$ cat config.mk
export PLATFORM = ihp-sg13g2
export DESIGN_NAME = sram_arbiter
export DESIGN_NICKNAME = d
export VERILOG_FILES = /design/src/rtl/sram_arb_pkg.sv /design/src/rtl/sram_arb_pick.sv /design/src/rtl/sram_arbiter.sv
export SDC_FILE = /design/constraint.sdc
export NUM_CORES = 1
export LEC_CHECK = 0
export ABC_AREA = 1
export BUFFER_PORTS_ARGS = -buffer_cell sg13g2_buf_4
export CORE_MARGIN = 22
export CORE_UTILIZATION = 35
export CTS_CLUSTER_SIZE = 8
export DETAILED_ROUTE_END_ITERATION = 12
export GPL_ROUTABILITY_DRIVEN = 0
export PLACE_DENSITY = 0.67
export SLEW_MARGIN = 10
export SYNTH_ARGS = -nofsm -noshare
export SYNTH_HDL_FRONTEND = slang
export SYNTH_SLANG_ARGS = --single-unit
$ cat constraint.sdc
create_clock -name clk -period 0.8 [get_ports clk]
set_input_delay 0.04 -clock clk [delete_from_list [all_inputs] [get_ports clk]]
set_output_delay 0.04 -clock clk [all_outputs]
set_load 0.1 [all_outputs]
$ cat src/rtl/sram_arb_pkg.sv
// Shared types and helpers for the SRAM bus arbiter.
// Holds the FSM encoding, default byte-enable width and grant-index sizing.
package sram_arb_pkg;

  typedef enum logic [1:0] {
    IDLE  = 2'd0,
    ISSUE = 2'd1,
    WAIT  = 2'd2
  } state_t;

  localparam int DW_DEF = 16;
  localparam int BE_W   = DW_DEF / 8;

  function automatic int gid_w(input int n);
    return (n > 1) ? $clog2(n) : 1;
  endfunction

endpackage

$ cat src/rtl/sram_arb_pick.sv
// Combinational winner picker for the SRAM arbiter.
// Fixed lowest-index priority, or round-robin with SRAM_ARB_ROUND_ROBIN_EN.
module sram_arb_pick
  import sram_arb_pkg::*;
#(
  parameter int NREQ = 2,
  parameter int GW   = gid_w(NREQ)
) (
  input  logic [NREQ-1:0] valid,
  input  logic [GW-1:0]   last_grant,
  output logic [NREQ-1:0] onehot,
  output logic [GW-1:0]   idx,
  output logic            any_valid
);

  logic [GW-1:0] c;

  assign any_valid = |valid;

`ifdef SRAM_ARB_ROUND_ROBIN_EN
  // Walk from the farthest slot inward so the nearest one after
  // last_grant is written last and wins.
  always_comb begin
    onehot = '0;
    idx    = '0;
    c      = '0;
    for (int k = NREQ; k >= 1; k--) begin
      c = GW'((int'(last_grant) + k) % NREQ);
      if (valid[c]) begin
        onehot    = '0;
        onehot[c] = 1'b1;
        idx       = c;
      end
    end
  end
`else
  logic unused_last;
  assign unused_last = ^last_grant;

  always_comb begin
    onehot = '0;
    idx    = '0;
    c      = '0;
    for (int i = NREQ - 1; i >= 0; i--) begin
      c = GW'(i);
      if (valid[c]) begin
        onehot    = '0;
        onehot[c] = 1'b1;
        idx       = c;
      end
    end
  end
`endif

endmodule

$ cat src/rtl/sram_arbiter.sv
// Shares one external SRAM controller between NREQ requesters.
// Define SRAM_ARB_ROUND_ROBIN_EN for round-robin instead of fixed priority.
module sram_arbiter
  import sram_arb_pkg::*;
#(
  parameter int NREQ = 2,
  parameter int AW   = 32,
  parameter int DW   = DW_DEF,
  localparam int BW  = DW / 8,
  localparam int GW  = gid_w(NREQ)
) (
  input  logic              clk,
  input  logic              rst_n,
  input  logic [NREQ-1:0]   req_valid,
  output logic [NREQ-1:0]   req_ready,
  input  logic [NREQ*AW-1:0] req_addr,
  input  logic [NREQ*DW-1:0] req_wdata,
  input  logic [NREQ-1:0]   req_we,
  input  logic [NREQ*BW-1:0] req_be,
  output logic [NREQ-1:0]   rsp_valid,
  output logic [DW-1:0]     rsp_rdata,
  output logic              m_valid,
  input  logic              m_ready,
  output logic [AW-1:0]     m_addr,
  output logic [DW-1:0]     m_wdata,
  output logic              m_we,
  output logic [BW-1:0]     m_be,
  input  logic              m_done,
  input  logic [DW-1:0]     m_rdata,
  output logic              busy,
  output logic [GW-1:0]     grant_id
);

  state_t state, state_d;

  logic [NREQ-1:0] win;
  logic [GW-1:0]   win_idx;
  logic [GW-1:0]   lg;
  logic            any;
  logic            accept;

  assign accept = (state == IDLE) && any;

`ifdef SRAM_ARB_ROUND_ROBIN_EN
  logic [GW-1:0] last_grant;

  always_ff @(posedge clk) begin
    if (!rst_n)
      last_grant <= GW'(NREQ - 1);
    else if (accept)
      last_grant <= win_idx;
  end

  assign lg = last_grant;
`else
  assign lg = '0;
`endif

  sram_arb_pick #(
    .NREQ (NREQ),
    .GW   (GW)
  ) u_pick (
    .valid      (req_valid),
    .last_grant (lg),
    .onehot     (win),
    .idx        (win_idx),
    .any_valid  (any)
  );

  assign req_ready = accept ? win : '0;
  assign m_valid   = (state == ISSUE);
  assign busy      = (state != IDLE);

  always_comb begin
    state_d = state;
    unique case (state)
      IDLE:    if (any)     state_d = ISSUE;
      ISSUE:   if (m_ready) state_d = WAIT;
      WAIT:    if (m_done)  state_d = IDLE;
      default:              state_d = IDLE;
    endcase
  end

  always_ff @(posedge clk) begin
    if (!rst_n) begin
      state     <= IDLE;
      m_addr    <= '0;
      m_wdata   <= '0;
      m_we      <= 1'b0;
      m_be      <= '0;
      grant_id  <= '0;
      rsp_valid <= '0;
      rsp_rdata <= '0;
    end else begin
      state     <= state_d;
      rsp_valid <= '0;
      if (accept) begin
        m_addr   <= req_addr[int'(win_idx)*AW +: AW];
        m_wdata  <= req_wdata[int'(win_idx)*DW +: DW];
        m_we     <= req_we[win_idx];
        m_be     <= req_be[int'(win_idx)*BW +: BW];
        grant_id <= win_idx;
      end
      // Completion is routed back to whoever owns the bus now.
      if (state == WAIT && m_done) begin
        rsp_rdata <= m_rdata;
        rsp_valid <= NREQ'(1) << grant_id;
      end
    end
  end

endmodule

# Yosys cells after proc, flatten, opt, wreduce, memory -nomap -nowiden
# Index checks and enable logic that the tools add are counted.
totals:
  out_inout_bits: 74
  reg_bits: 72
  elab_cells: 36
op_classes:
  n_reduce_logical: 7
  n_shift: 4
  eq_ne: 5
  mux: 11
  n_lt_le_gt_ge: 1
op_table:
  columns: ["cell", "count"]
  rows:
  - ["$shiftx A64 B7 Y32", 1]
  - ["$shiftx A32 B6 Y16", 1]
  - ["$mux W2", 6]
  - ["$pmux W2 S3", 1]
  - ["$mux W1", 4]
  - ["$ne A2 B2 Y1 const B", 2]
  - ["$shiftx A4 B3 Y2", 1]
  - ["$reduce_and A3 Y1", 1]
  - ["$eq A2 B1 Y1 const B", 1]
  - ["$eq A2 B2 Y1 const B", 1]
  - ["$logic_and A1 B1 Y1", 2]
  - ["$logic_not A2 Y1", 1]
  - ["$lt A1 B2 Y1 const B", 1]
  - ["$ne A2 B1 Y1 const B", 1]
  - ["$reduce_and A2 Y1", 1]
  - ["$reduce_bool A2 Y1", 1]
  - ["$reduce_or A2 Y1", 1]
  - ["$shl A1 B1 Y2 const A", 1]

# Logic depth before layout (Yosys ltp)
logic_depth:
  ltp_word: 4
  ltp_mapped: 8
  ltp_nobuf: 6

# Modules after synthesis
# From an unflattened synthesis, not the netlist that was laid out.
hier_totals:
  hier_cells: 625
  area_unflattened_um2: 7988.8
by_module_without_submodules:
  columns: ["module", "cells_per_inst", "n_inst", "area_each_um2"]
  rows:
  - ["sram_arbiter", 619, 1, 7934.4]
  - ["sram_arb_pick", 6, 1, 54.4]

# Least setup slack after synthesis
# No wires, ideal clock.
synth_path:
  kind: "register to output"
  from: "reg state[0]"
  to: "out req_ready[0]"
  n_path_buf: 0
  path_slack_ps: -511
  path_stages_with_launch: 4
  arrival_ps: 1271
  required_ps: 760
  cell_sequence: "dfrbpq_1 > inv_8 > nand2_2 > nor2_1"
synth_between:
  elab_chain_cells: 3
synth_rtl:
  columns: ["element", "line_no", "rtl"]
  rows:
  - ["start: declaration", "sram_arbiter.sv:34", "state_t state, state_d;"]
  - ["start signal: assignment", "sram_arbiter.sv:95", "state <= state_d;"]
  - ["$logic_not A2 Y1", "sram_arbiter.sv:42", "assign accept = (state == IDLE) && any;"]
  - ["$logic_and A1 B1 Y1", "sram_arbiter.sv:42", null]
  - ["$mux W2", "sram_arbiter.sv:70", "assign req_ready = accept ? win : '0;"]
  - ["end: declaration", "sram_arbiter.sv:15", "output logic [NREQ-1:0] req_ready,"]
# Every way passes these cells.

# Final worst setup path
layout_path:
  from: "reg state[0]"
  to: "reg m_wdata[10]"
layout_between:
  elab_chain_cells: 2
layout_rtl:
  columns: ["element", "line_no", "rtl"]
  rows:
  - ["$logic_not A2 Y1", "sram_arbiter.sv:42", null]
  - ["$logic_and A1 B1 Y1", "sram_arbiter.sv:42", null]
  - ["end signal: assignment", "sram_arbiter.sv:99", "m_wdata <= req_wdata[int'(win_idx)*DW +: DW];"]
  - ["end: declaration", "sram_arbiter.sv:25", "output logic [DW-1:0] m_wdata,"]
# Every way passes these cells.
# A chain may end at the register's enable or synchronous reset.

==> results.md <==
- CP arrival: 1100 ps
- Clock power frac: 0.320
- Post-Syn Area per Cell: 14.8 sq um
- H-tree depth: 4
- DP Wirelength: 17400 um
- Slew @ Worst Pin: 192 ps
- Global-route wire length before repair: 37400 um
- Vias in the first global route: 5310
- Internal power: 0.0102 W
- Combinational share of power: 0.291
- CP max stage cell: dfrbpq_2
- HP Start: req_wdata[0]
- CP Cell Sequence: inv_8 > nand2_2 > nor2_2 > buf_2 > buf_8 > buf_16 > nand2_2 > nor2b_2 > nor2_2
- Seq cells post-synth: 72
- Largest stage delay on the critical path: 210 ps
- Peak Freq: 1.10 GHz
- Worst-Skew Late Latency: 290 ps
- Tcrit/Tclk final: 1.14
- Initial antenna violation count: 0
- Die width: 203 um
- Cell Pwr Density: 900 mW/mm^2
- Setup violators final: 74
- Drt wl/cell: 23.3 um
- CP startpoint kind: flop
- GRT Overall Usage: 0.0813
- Synth unique cells: 19
- Drt pass-1 iters: 4
- Unrepaired setup endpoints after global routing: yes
- NetSw: 0.00367 W
- Worst setup EP type: flop
- Crit Reg-Reg Endpoint: m_wdata[10]
- Worst Hold Path EP: m_wdata[0]
- Max-slew headroom: 0.924
- Share of cells above drive strength 1: 0.471
- Worst r2r path cells: 9
- Switching Fraction: 0.265
- Crit path from: state[0]
- R2r setup slk: -110 ps
- P&R area growth vs syn: 74.4%
- Die area: 0.0411 sq mm
- Vias post-DR: 4758
- DRC Markers: 0
- Hold Path Depth: 5
- I/O pin count: 198
- Final-stage net count: 1154
- GRT Residual Overflow: 0
- Final worst slack: -113 ps
- CTS Buf Count: 17
- Yosys warns: 1
- Port bufs: 197
- Sink Count: 72
- Reg-to-reg startpoint: state[0]
- Number of diodes: 0
- Worst hold-check path type: input pin to flop
- Reg clk slew, reported paths: 30 ps
- Root Buffer: buf_8
- Peak VDD IR: 33200 uV
- Initial core utilization: 0.359
- Seq pwr share: 0.389
- DR iter-0 viols: 186
- Pins over their fanout limit: 1
- Post-DRT Antenna Nets: 0
- Tmin final: 913 ps
- Worst-case clock buffer depth: 2
- DR vias/cell: 4.57
- Clk_skew: 2.09 ps
- Hold slack: 8.30 ps
- Leakage: 757 nW
- Pins over their slew limit: 0
- Post-synthesis sequential area ratio: 0.400
- Routed WL: 24300 um
- Final Hold Fails: 0
- Pre-CTS setup slack: -89.6 ps
- Critical Path Fanout Max: 8
- CP Class: flop to flop
- Core Area: 0.0245 sq mm
- CTS tree: done
- Critical Path RT: 980 ps
- Status: complete, but fails checks
- # rows: 41
- Syn Inst Count: 595
- Well Taps: 0
- Max-cap viol count: 0
- Die height: 203 um
- Violated checks: fanout limit, setup timing
- Synthesized area: 0.00882 sq mm
- Largest net degree at the start of global routing: 17
-- logic make-up (layout without fill, tap and decap cells) --
logic type,count (synthesis),after routing,synth area share
AND/OR/NAND/NOR,407,407,0.435
flip-flops,72,72,0.400
other,1,72,0.000823
AO/OA/AOI/OAI,19,19,0.0196
buffers and inverters,96,472,0.145
-- how the worst max path moves through the flow --
stage | slack (ps) | cells after the start | endpoint
final | -110 | 9 | m_wdata[10]
after global routing | -170 | 5 | req_ready[1]
after CTS | -130 | 5 | req_ready[1]
after detailed placement | -90 | 8 | m_addr[3]
after global placement | -70 | 8 | m_addr[3]
after floorplan | -280 | 8 | m_addr[31]
-- layout make-up --
type / count / area [sq um]
sequential: 72 / 3530
tie: 72 / 523
clock inverter: 8 / 43.5
inverter: 59 / 363
multi-input combinational: 426 / 4040
fill: 1212 / 9180
timing repair buffer: 382 / 6080
clock buffer: 23 / 793
-- cells in the final DEF (no fill, tap or decap) --
master,netlist,final
inv_8,2,2
nor2b_1,1,1
dlygate4sd3_1,0,107
nand2_1,176,171
inv_4,2,3
nor2b_2,50,50
a21oi_2,0,1
buf_16,11,27
nand2b_1,2,2
buf_4,7,205
buf_8,10,26
buf_1,0,27
nor2_1,7,5
buf_2,9,13
tiehi,1,72
nand3_1,16,16
nor2_2,50,52
nor3_2,2,2
inv_1,55,62
dfrbpq_1,72,70
dfrbpq_2,0,2
nand2_2,103,108
a21oi_1,19,18
-- Yosys cell counts --
| cell type | n | area (sq um) |
|---|---|---|
| nor2_2 | 50 | 544 |
| dfrbpq_1 | 72 | 3530 |
| inv_1 | 55 | 299 |
| buf_4 | 7 | 102 |
| nor2b_1 | 1 | 9.07 |
| inv_4 | 2 | 21.8 |
| buf_8 | 10 | 236 |
| buf_2 | 9 | 81.6 |
| nor3_2 | 2 | 32.7 |
| tiehi | 1 | 7.26 |
| a21oi_1 | 19 | 172 |
| nor2_1 | 7 | 50.8 |
| nand3_1 | 16 | 145 |
| nand2_2 | 103 | 1120 |
| inv_8 | 2 | 36.3 |
| nand2_1 | 176 | 1280 |
| nor2b_2 | 50 | 635 |
| buf_16 | 11 | 499 |
| nand2b_1 | 2 | 18.1 |
-- per-stage QoR --
stage                     TNS, ps  std cells  cell area (sq um)   util  total power, W
after floorplan            -14370        666               9340      -         0.00792
after global placement      -3280        896              12400  0.506         0.00892
after detailed placement    -4630        896              12400  0.506         0.00894
after CTS                   -5850       1039              15300  0.623          0.0139
after global routing        -9300       1042              15400  0.626          0.0144
final                       -5090       1042              15400  0.626          0.0138
-- flip-flops by register name, indices dropped and copies added (netlist names) --
register and count:
grant_id 1, m_addr 32, m_be 2, m_wdata 16
m_we 1, rsp_rdata 16, rsp_valid 2, state 2
-- metal layers --
layer	vias up	routed length, um	GRT usage
Metal5	-	0	0
Metal3	50	10300	0.127
Metal4	0	287	0.000321
Metal2	2080	13700	0.207
Metal1	2628	-	-
-- power by group through the flow --
| stage | Sequential [W] | Clock, W | Combinational, W |
|---|---|---|---|
| after global placement | 0.00541 | 0 | 0.00351 |
| after global routing | 0.00540 | 0.00469 | 0.00428 |
| after floorplan | 0.00644 | 0 | 0.00148 |
| after CTS | 0.00539 | 0.00455 | 0.00401 |
| after detailed placement | 0.00543 | 0 | 0.00352 |
| final | 0.00538 | 0.00442 | 0.00403 |
-- worst max-delay path, delay by kind of cell (launching register included) --
kind | cells | cell delay [ps]
simple gates | 5 | 290
buf+inv | 4 | 310
flops | 1 | 210
-- repair_timing --
| item | in CTS | in global routing |
|---|---|---|
| pin swaps | 12 | 17 |
| hold buffers | 107 | 0 |
| endpoints found under the hold margin | 67 | 0 |
| resized for setup | 25 | 9 |
| endpoints found under the setup margin | 74 | 76 |
| setup buffers | 5 | 4 |
Note: power is estimated with default switching activity, not from simulation.
